===== src/rtl/carry_look_ahead_adder_if.sv =====
// Operand/result bundle for carry_look_ahead_adder.
// The master drives the operands and the slave (the adder) drives the results.
interface carry_look_ahead_adder_if #(
  parameter int unsigned CLA_WIDTH = 16
);
  logic [CLA_WIDTH-1:0] a_i;
  logic [CLA_WIDTH-1:0] b_i;
  logic                 carry_i;
  logic [CLA_WIDTH-1:0] sum_o;
  logic                 carry_o;
  logic                 group_p_o;
  logic                 group_g_o;
  logic [CLA_WIDTH-1:0] sum_r_o;
  logic                 carry_r_o;

  modport master (
    output a_i, b_i, carry_i,
    input  sum_o, carry_o, group_p_o, group_g_o, sum_r_o, carry_r_o
  );

  modport slave (
    input  a_i, b_i, carry_i,
    output sum_o, carry_o, group_p_o, group_g_o, sum_r_o, carry_r_o
  );
endinterface


===== src/rtl/carry_look_ahead_adder.sv =====
// Two-level carry look-ahead adder, CLA_WIDTH in 1..64.
// Bits form 4-bit groups; the group lookahead is itself split into blocks of
// 4 groups, so a fixed 64-bit / 16-group / 4-block tree covers every width.
// Bits above CLA_WIDTH are padded as pure propagate (p=1, g=0), so the carry
// into position CLA_WIDTH reaches the top of the tree unchanged. As a result,
// the word P/G and carry-out fall out of the top level for any width.
// The combinational result is also registered for pipelined consumers.
module carry_look_ahead_adder #(
  parameter int unsigned CLA_WIDTH = 16
) (
  input  logic                     clk_i,
  input  logic                     rst_i,
  carry_look_ahead_adder_if.slave  bus
);

  logic [63:0]          p_pad;
  logic [63:0]          g_pad;
  logic [15:0]          grp_p;
  logic [15:0]          grp_g;
  logic [3:0]           blk_p;
  logic [3:0]           blk_g;
  logic                 word_p;
  logic                 word_g;
  logic [3:0]           blk_c;
  logic [15:0]          grp_c;
  logic [3:0]           bit_c;
  logic [CLA_WIDTH-1:0] sum;
  logic                 carry_out;
  logic [CLA_WIDTH-1:0] sum_r_d;
  logic [CLA_WIDTH-1:0] sum_r_q;
  logic                 carry_r_d;
  logic                 carry_r_q;

  // Returns {P, G} of four propagate/generate pairs.
  function automatic logic [1:0] pg4(input logic [3:0] p, input logic [3:0] g);
    logic [1:0] r;
    r[1] = &p;
    r[0] = g[3]
         | (p[3] & g[2])
         | (p[3] & p[2] & g[1])
         | (p[3] & p[2] & p[1] & g[0]);
    return r;
  endfunction

  // Carries into positions 1..3 of a 4-wide slice, flattened sum-of-products.
  function automatic logic [2:0] carries4(input logic [2:0] p, input logic [2:0] g,
                                          input logic ci);
    logic [2:0] c;
    c[0] = g[0] | (p[0] & ci);
    c[1] = g[1] | (p[1] & g[0]) | (p[1] & p[0] & ci);
    c[2] = g[2] | (p[2] & g[1]) | (p[2] & p[1] & g[0]) | (p[2] & p[1] & p[0] & ci);
    return c;
  endfunction

  // Bit-level propagate/generate, padded up to 64 bits with pure propagate.
  always_comb begin
    p_pad = '1;
    g_pad = '0;
    p_pad[CLA_WIDTH-1:0] = bus.a_i ^ bus.b_i;
    g_pad[CLA_WIDTH-1:0] = bus.a_i & bus.b_i;
  end

  // Level 1: group P/G for each 4-bit group.
  always_comb begin
    grp_p = '0;
    grp_g = '0;
    for (int unsigned j = 0; j < 16; j++) begin
      {grp_p[j], grp_g[j]} = pg4(p_pad[4*j +: 4], g_pad[4*j +: 4]);
    end
  end

  // Level 2 upper tier: block P/G over 4 groups, then word P/G over 4 blocks.
  always_comb begin
    blk_p = '0;
    blk_g = '0;
    for (int unsigned k = 0; k < 4; k++) begin
      {blk_p[k], blk_g[k]} = pg4(grp_p[4*k +: 4], grp_g[4*k +: 4]);
    end
    {word_p, word_g} = pg4(blk_p, blk_g);
  end

  // Level 2 carry distribution: block carry-ins, then group carry-ins per block.
  always_comb begin
    blk_c = {carries4(blk_p[2:0], blk_g[2:0], bus.carry_i), bus.carry_i};
    grp_c = '0;
    for (int unsigned k = 0; k < 4; k++) begin
      grp_c[4*k +: 4] = {carries4(grp_p[4*k +: 3], grp_g[4*k +: 3], blk_c[k]), blk_c[k]};
    end
  end

  // Level 1 carries inside each group and the sum bits; padding bits are dropped.
  always_comb begin
    sum   = '0;
    bit_c = '0;
    for (int unsigned j = 0; j < 16; j++) begin
      bit_c = {carries4(p_pad[4*j +: 3], g_pad[4*j +: 3], grp_c[j]), grp_c[j]};
      for (int unsigned m = 0; m < 4; m++) begin
        if (4*j + m < CLA_WIDTH) begin
          sum[4*j + m] = p_pad[4*j + m] ^ bit_c[m];
        end
      end
    end
    carry_out = word_g | (word_p & bus.carry_i);
  end

  assign bus.sum_o     = sum;
  assign bus.carry_o   = carry_out;
  assign bus.group_p_o = word_p;
  assign bus.group_g_o = word_g;

  // Next value of the result register.
  always_comb begin
    sum_r_d   = sum;
    carry_r_d = carry_out;
  end

  // Result register, cleared asynchronously.
  always_ff @(posedge clk_i or posedge rst_i) begin
    if (rst_i) begin
      sum_r_q   <= '0;
      carry_r_q <= 1'b0;
    end else begin
      sum_r_q   <= sum_r_d;
      carry_r_q <= carry_r_d;
    end
  end

  assign bus.sum_r_o   = sum_r_q;
  assign bus.carry_r_o = carry_r_q;

endmodule


===== src/flat_wrapper.sv =====
// flat-port wrapper written by rule: the top's interface ports become plain ports
module carry_look_ahead_adder_flat 
#(
  parameter int unsigned CLA_WIDTH = 16
)
  (clk_i, rst_i, bus_a_i, bus_b_i, bus_carry_i, bus_sum_o, bus_carry_o, bus_group_p_o, bus_group_g_o, bus_sum_r_o, bus_carry_r_o);
  carry_look_ahead_adder_if #(.CLA_WIDTH(CLA_WIDTH)) bus_i ();
  input  logic clk_i;
  input  logic rst_i;
  input wire logic [$bits(bus_i.a_i)-1:0] bus_a_i;
  input wire logic [$bits(bus_i.b_i)-1:0] bus_b_i;
  input wire logic [$bits(bus_i.carry_i)-1:0] bus_carry_i;
  output wire logic [$bits(bus_i.sum_o)-1:0] bus_sum_o;
  output wire logic [$bits(bus_i.carry_o)-1:0] bus_carry_o;
  output wire logic [$bits(bus_i.group_p_o)-1:0] bus_group_p_o;
  output wire logic [$bits(bus_i.group_g_o)-1:0] bus_group_g_o;
  output wire logic [$bits(bus_i.sum_r_o)-1:0] bus_sum_r_o;
  output wire logic [$bits(bus_i.carry_r_o)-1:0] bus_carry_r_o;
  assign bus_i.a_i = bus_a_i;
  assign bus_i.b_i = bus_b_i;
  assign bus_i.carry_i = bus_carry_i;
  assign bus_sum_o = bus_i.sum_o;
  assign bus_carry_o = bus_i.carry_o;
  assign bus_group_p_o = bus_i.group_p_o;
  assign bus_group_g_o = bus_i.group_g_o;
  assign bus_sum_r_o = bus_i.sum_r_o;
  assign bus_carry_r_o = bus_i.carry_r_o;
  carry_look_ahead_adder #(.CLA_WIDTH(CLA_WIDTH)) u_core (.clk_i(clk_i), .rst_i(rst_i), .bus(bus_i));
endmodule

===== config.mk =====
export PLATFORM = asap7
export DESIGN_NAME = carry_look_ahead_adder_flat
export DESIGN_NICKNAME = d
export VERILOG_FILES = /design/src/rtl/carry_look_ahead_adder_if.sv /design/src/rtl/carry_look_ahead_adder.sv /design/src/flat_wrapper.sv
export SDC_FILE = /design/constraint.sdc
export NUM_CORES = 1
export LEC_CHECK = 0
export ABC_AREA = 0
export BUFFER_PORTS_ARGS = -buffer_cell BUFx2_ASAP7_75t_R
export CORE_UTILIZATION = 30
export CORNER = BC
export CTS_CLUSTER_SIZE = 8
export DETAILED_ROUTE_END_ITERATION = 10
export PLACE_DENSITY = 0.62
export SLEW_MARGIN = 10
export SYNTH_ARGS = -nofsm -noshare
export SYNTH_HDL_FRONTEND = slang
export SYNTH_SLANG_ARGS = --single-unit

===== constraint.sdc =====
# times in ps, capacitances in fF
create_clock -name clk_i -period 335 [get_ports clk_i]
set_input_delay 50.25 -clock clk_i [delete_from_list [all_inputs] [get_ports clk_i]]
set_output_delay 50.25 -clock clk_i [all_outputs]
set_load 5 [all_outputs]

==> results.tsv, run 1 <==
metric	value	unit
status	completed	
diodes	0	
clockRootBuffer	BUFx2	
cp.required	285	ps
ys_warn_count	1	
synth-xor-area-share	21.10	%
ant_nets	0	
post-route-min-period	289.7	ps
regArea	6.444	µm²
cts_max_path_buffers	2	
slew_headroom	67.57	%
clkTransAtPathRegs	20	ps
hp-class	primary input to asynchronous set/reset pin	
dr.first_iter.drc_count	19	
area_growth	39.64	%
crit_arrival	239	ps
ios	71	
grt_pass1_wl	641	µm
period_share	86.47	%
rows	29	
multiInputGateArea	11.37	µm²
grt_pass1_vias	1487	
powerDensity	11800	mW/mm²
hpwl	361.9	µm
worst_pin_slew	103.8	ps
drt_wl_total	393	µm
ys_async_sr_fraction	100.0	%
p_leak	15.42	nW
final_cell_area	26.91	µm²
critical_path.endpoint_type	output port	
worstSetupPathType	primary input to output port	
synth_compound_area_share	12.56	%
die_area	100.3	µm²
slew_viol_final	0	
core_area	62.15	µm²
ctsResizeCount	0	
cts_tree	done	
synth-simple-area-share	12.56	%
synth-seq-cells	17	
dp.cells	279	
fin_tns_setup	0	ps
hold_buffers	0	
start_util	31.01	%
yosys.cell_types.count	29	
syn_area	19.28	µm²
synthFlopType	DFFASRHQNx1	
worstPathMaxFanout	5	
die_width	10.02	µm
fillers	373	
dieHeight	10.02	µm
total_power	0.3175	mW
worst_setup_path_start_kind	primary input	
first_pass_iters	4	
vdd_drop_max	1.913	mV
syn_avg_cell_area	0.1417	µm²
post_dp_cell_area	26.62	µm²
max_freq	3452	MHz
final_cells	283	
synth_cells	136	
fin_nets	266	
synth_comb_area_leader	XOR/XNOR gates	
postCtsSetupBuffers	0	
drive_gt1_share	57.33	%
portBuffers	70	
final_cell_mix	74 x BUFx2, 29 x INVx1, 17 x XOR2x2, 17 x DFFASRHQNx1, 17 x TIEHIx1	
grt_max_degree	18	
hold_viol	0	
synth_fa_ha_area_share	12.78	%
cts_buffers	3	
grt.total_usage	5.063	%
yosysSeqAreaShare	33.43	%
cts_max_level	1	
setup_viol	0	
drc	0	
post_drt_via_cell_ratio	5.148	
post_drt_wl_per_cell	1.389	µm
rsz0062_at_grt	no	
routed-via-count	1457	
drv_cap	0	
gpl.final_weighted_congestion	0.5503	
clkSinkCount	17	
grt_overflow	0	
final_common_cell	BUFx2	
per-stage QoR:
stage               hold WS (ps)  utilization [%]  setup slack [ps]
detailed placement         76.25            42.83             45.54
CTS                        38.81            43.30             45.06
finish                     37.62            43.30             45.32
floorplan                  58.74                -             41.26
global placement           76.60            42.83             46.47
global route               39.94            43.30             36.31
metal layers:
layer	vias to the layer above	wire, µm	GRT usage (%)
M1	579	-	-
M2	736	136	9.993
M3	90	180	9.868
M4	52	35	1.837
M5	0	40	3.149
M6	0	0	0
M7	-	0	0
cells in the mapped netlist (all sizes together), types with 3 or more instances:
cell	n	area (µm²)
FA	5	1.021
AND4	3	0.3353
OA21	3	0.3062
INV	29	1.268
XOR2	21	3.426
DFFASRHQN	17	6.444
OA211	3	0.3499
XNOR2	4	0.6415
AND2	9	0.7873
NOR2	4	0.3499
MAJ	11	1.443
AO21	7	0.6269
how the worst max path moves through the flow:
| stage | from | to | cells past startpoint |
|---|---|---|---|
| after floorplan | bus_b_i[1] | bus_sum_o[12] | 7 |
| after CTS | bus_b_i[5] | bus_sum_o[13] | 9 |
| after detailed placement | bus_a_i[5] | bus_sum_o[13] | 9 |
| after global placement | bus_a_i[0] | bus_sum_o[12] | 8 |
| after global routing | bus_a_i[0] | bus_sum_o[12] | 8 |
| final | bus_a_i[0] | bus_sum_o[12] | 8 |
registers in the layout, summed over array words and instances, names as in the netlist:
name	count
u_core.bus.carry_r_o	1
u_core.bus.sum_r_o	16
logic make-up (layout without fill, tap and decap cells):
group	after synthesis	after routing
other	1	17
AO/OA/AOI/OAI	21	21
XOR/XNOR	25	25
AND/OR/NAND/NOR	26	26
buffers and inverters	30	103
flip-flops	17	17
adder cells (fa/ha/maj)	16	16
critical path, cell delays in order:
cell,delay [ps]
BUFx2,16
MAJx2,25
OA221x2,24
OA21x2,21
OA21x2,25
NOR2x1,12
FAx1,37
BUFx2,26
power breakdown:
part	total (mW)	switching (mW)	internal, mW
combinational	0.187	0.108	0.0788
sequential	0.0918	0.00439	0.0874
clock	0.0387	0.0228	0.0160
area by class of cell:
type | count | share of cell area, %
clock buffer | 4 | 1.083
inverter | 29 | 4.713
multi-input combinational | 88 | 42.25
sequential | 17 | 23.94
tap | 58 | 6.284
tie | 17 | 2.763
timing repair buffer | 70 | 18.96
Note: power is estimated with default switching activity, not from simulation.
==> inputs of run 2 (changes only) <==
- CORE_ASPECT_RATIO: default -> 2
- CTS_BUF_LIST: default -> BUFx4_ASAP7_75t_R BUFx8_ASAP7_75t_R BUFx16f_ASAP7_75t_R
- SLEW_MARGIN: 10 -> default
==> results.tsv, run 2 (synthesis results as in run 1) <==
metric	value	unit
drv_cap	0	
die_area	102.2	µm²
gpl.final_weighted_congestion	0.5202	
grt_max_degree	18	
max_freq	3444	MHz
ios	71	
fin_nets	266	
post_drt_wl_per_cell	1.313	µm
drt_wl_total	403	µm
cp.required	285	ps
post_dp_cell_area	27.32	µm²
grt_pass1_wl	656	µm
critical_path.endpoint_type	output port	
vdd_drop_max	4.366	mV
worstSetupPathType	primary input to output port	
hold_viol	0	
rsz0062_at_grt	no	
final_cell_area	27.69	µm²
m4WireLength	39	µm
core_area	62.17	µm²
routed-via-count	1452	
cts_max_level	1	
period_share	86.67	%
worstPathMaxFanout	5	
top_layer	M5	
status	completed	
die_width	7.667	µm
grt_pass1_vias	1568	
rows	41	
largest_reg_flops	16	
area_growth	43.64	%
crit_arrival	240	ps
cts_max_path_buffers	2	
start_util	31.00	%
final_cell_mix	70 x BUFx2, 29 x INVx1, 17 x XOR2x2, 17 x DFFASRHQNx1, 17 x TIEHIx1	
dieHeight	13.33	µm
worst_setup_path_start_kind	primary input	
cts_tree	done	
slew_headroom	68.01	%
clkTransAtPathRegs	14	ps
total_power	0.3257	mW
preCtsSetupSlack	42.71	ps
p_leak	15.51	nW
hp-class	primary input to asynchronous set/reset pin	
postLayoutCoreUtil	44.54	%
dr.first_iter.drc_count	29	
ctsResizeCount	0	
drive_gt1_share	57.33	%
drc	0	
hold_buffers	0	
hpwl	380.6	µm
final_cells	307	
diodes	0	
dp.cells	303	
slew_viol_final	0	
post_drt_via_cell_ratio	4.730	
grt_overflow	0	
clkSinkCount	17	
cts_buffers	3	
post-route-min-period	290.3	ps
ant_nets	0	
postCtsSetupBuffers	0	
grt.total_usage	4.973	%
powerDensity	11770	mW/mm²
wl_m2	102	µm
first_pass_iters	3	
clockRootBuffer	BUFx4	
fin_tns_setup	0	ps
fin_ws	44.66	ps
m3_length	215	µm
final_common_cell	BUFx2	
worst_pin_slew	102.4	ps
setup_viol	0	
portBuffers	70	
hold_slack	33.08	ps
run 2: cell types whose count changed in the layout (fill, tap and decap cells not counted):
cell   previous run  this run
BUFx2            74        70
INVx2             0         1
BUFx4             0         3
run 2: path summary, 6_finish.rpt:
kind	startpoint	to	slack, ps	depth (start not counted)
setup / recovery	bus_a_i[0]	bus_sum_o[12]	45	8
hold / removal	rst_i	u_core.bus.sum_r_o[4]	33	2
max in group asynchronous	rst_i	u_core.bus.sum_r_o[2]	284	2
min in group clk_i	bus_carry_i	u_core.bus.sum_r_o[0]	35	3
run 2: worst max-delay path, cell delays in order:
cell and delay, ps:
BUFx2 16, MAJx2 25, OA221x2 24, OA21x2 21
OA21x2 25, NOR2x1 12, FAx1 38, BUFx2 26
run 2: cell type report:
cell class	count	area, µm²
fill	374	34.48
multi-input combinational	88	11.37
sequential	17	6.444
timing repair buffer	70	5.103
tap	82	2.391
inverter	29	1.268
tie	17	0.7436
clock buffer	3	0.3062
clock inverter	1	0.05832
run 2: routing by layer:
metal	vias to the layer above	global-route usage (%)
M1	580	-
M3	81	11.09
M4	43	1.749
M7	-	0
M2	748	7.387
M6	0	0
M5	0	3.864
run 2: power breakdown:
group          switching, mW  internal [mW]  total (mW)
combinational          0.108         0.0788       0.187
sequential           0.00446         0.0877      0.0922
clock                 0.0241         0.0225      0.0466
==> inputs of run 3 (changes only) <==
- PLACE_DENSITY: 0.62 -> 0.57
==> results.tsv, run 3 (synthesis results as in run 1) <==
metric	value	unit
area_growth	43.64	%
grt.total_usage	5.258	%
wl_m2	107	µm
drv_cap	0	
slew_headroom	66.89	%
dp.cells	303	
path_cells	BUFx2 -> XOR2x1 -> AND4x1 -> OA21x2 -> OA21x2 -> NOR2x1 -> FAx1 -> XOR2x2 -> BUFx2	
grt_pass1_vias	1574	
drive_gt1_share	57.33	%
p_sw_share	42.10	%
hpwl	385.7	µm
grt_pass1_wl	672	µm
dr.first_iter.drc_count	40	
pwr-share-comb	57.3	%
preCtsSetupSlack	43.65	ps
routed-via-count	1445	
final_common_cell	BUFx2	
postCtsSetupBuffers	0	
ant_nets	0	
worst_pin_slew	106.0	ps
dieHeight	13.33	µm
final_cell_mix	70 x BUFx2, 29 x INVx1, 17 x XOR2x2, 17 x DFFASRHQNx1, 17 x TIEHIx1	
die_width	7.667	µm
grt_max_degree	18	
ctsResizeCount	0	
drc	0	
post_dp_cell_area	27.32	µm²
cpMaxStageDelayCell	XOR2x2	
cts_max_level	1	
die_area	102.2	µm²
intPower	0.1890	mW
core_area	62.17	µm²
rows	41	
cpPeakStageDelay	29	ps
pwr-share-seq	28.2	%
p_switching	0.1374	mW
pwr-share-clk	14.5	%
cts_max_path_buffers	2	
final_cells	307	
path_buf_inv	2	
critical_path.endpoint_type	output port	
m3_length	230	µm
post_drt_wl_per_cell	1.381	µm
hold_buffers	0	
hp-class	primary input to asynchronous set/reset pin	
fin_ws	45.19	ps
ios	71	
setup_viol	0	
clkTransAtPathRegs	15	ps
portBuffers	70	
slew_viol_final	0	
powerDensity	11790	mW/mm²
fin_tns_setup	0	ps
grt_overflow	0	
cts_buffers	3	
fin_nets	266	
cp.required	285	ps
cts_tree	done	
clkSinkCount	17	
final_cell_area	27.69	µm²
worst_setup_path_start_kind	primary input	
rsz0062_at_grt	no	
worstPathMaxFanout	5	
post-route-min-period	289.8	ps
largest_reg_flops	16	
start_util	31.00	%
p_leak	15.51	nW
max_freq	3451	MHz
m4WireLength	38	µm
period_share	86.51	%
post_drt_via_cell_ratio	4.707	
path_delay_family	XOR/XNOR gates	
gpl.final_weighted_congestion	0.5386	
status	completed	
hold_viol	0	
drt_wl_total	424	µm
hold_slack	33.60	ps
crit_arrival	240	ps
vdd_drop_max	4.428	mV
diodes	0	
worstSetupPathType	primary input to output port	
first_pass_iters	3	
clockRootBuffer	BUFx4	
==> run 3: layer usage <==
layer | vias to the layer above | share of wire (%) | track usage (%)
M1 | 580 | - | -
M2 | 738 | 25 | 7.552
M3 | 82 | 54 | 11.48
M4 | 43 | 9.0 | 1.911
M5 | 2 | 11 | 4.653
M6 | 0 | 0 | 0
M7 | - | 0 | 0
==> run 3: layout make-up <==
class	count	area (µm²)
clock buffer	3	0.3062
clock inverter	1	0.05832
fill	352	34.48
inverter	29	1.268
multi-input combinational	88	11.37
sequential	17	6.444
tap	82	2.391
tie	17	0.7436
timing repair buffer	70	5.103
==> run 3: worst paths after layout <==
kind / startpoint / end / slack, ps / cells after the start
max in group asynchronous: rst_i / u_core.bus.sum_r_o[10] / 281 / 2
worst max-delay path: bus_b_i[5] / bus_sum_o[13] / 45 / 9
worst min-delay path: rst_i / u_core.bus.sum_r_o[6] / 34 / 2
min in group clk_i: bus_carry_i / u_core.bus.sum_r_o[0] / 35 / 3
==> run 3: through the flow <==
| stage | util (%) | power [mW] |
|---|---|---|
| CTS | 44.54 | 0.3303 |
| detailed placement | 43.95 | 0.2832 |
| global route | 44.54 | 0.3391 |
| floorplan | - | 0.2249 |
| finish | 44.54 | 0.3264 |
| global placement | 43.95 | 0.2834 |
==> run 3: power groups by stage <==
stage	Combinational [mW]	Clock, mW	Sequential (mW)
final	0.187	0.0472	0.0921
after global routing	0.195	0.0513	0.0929
after CTS	0.190	0.0484	0.0922
after detailed placement	0.189	0	0.0939
after global placement	0.190	0	0.0939
after floorplan	0.131	0	0.0935
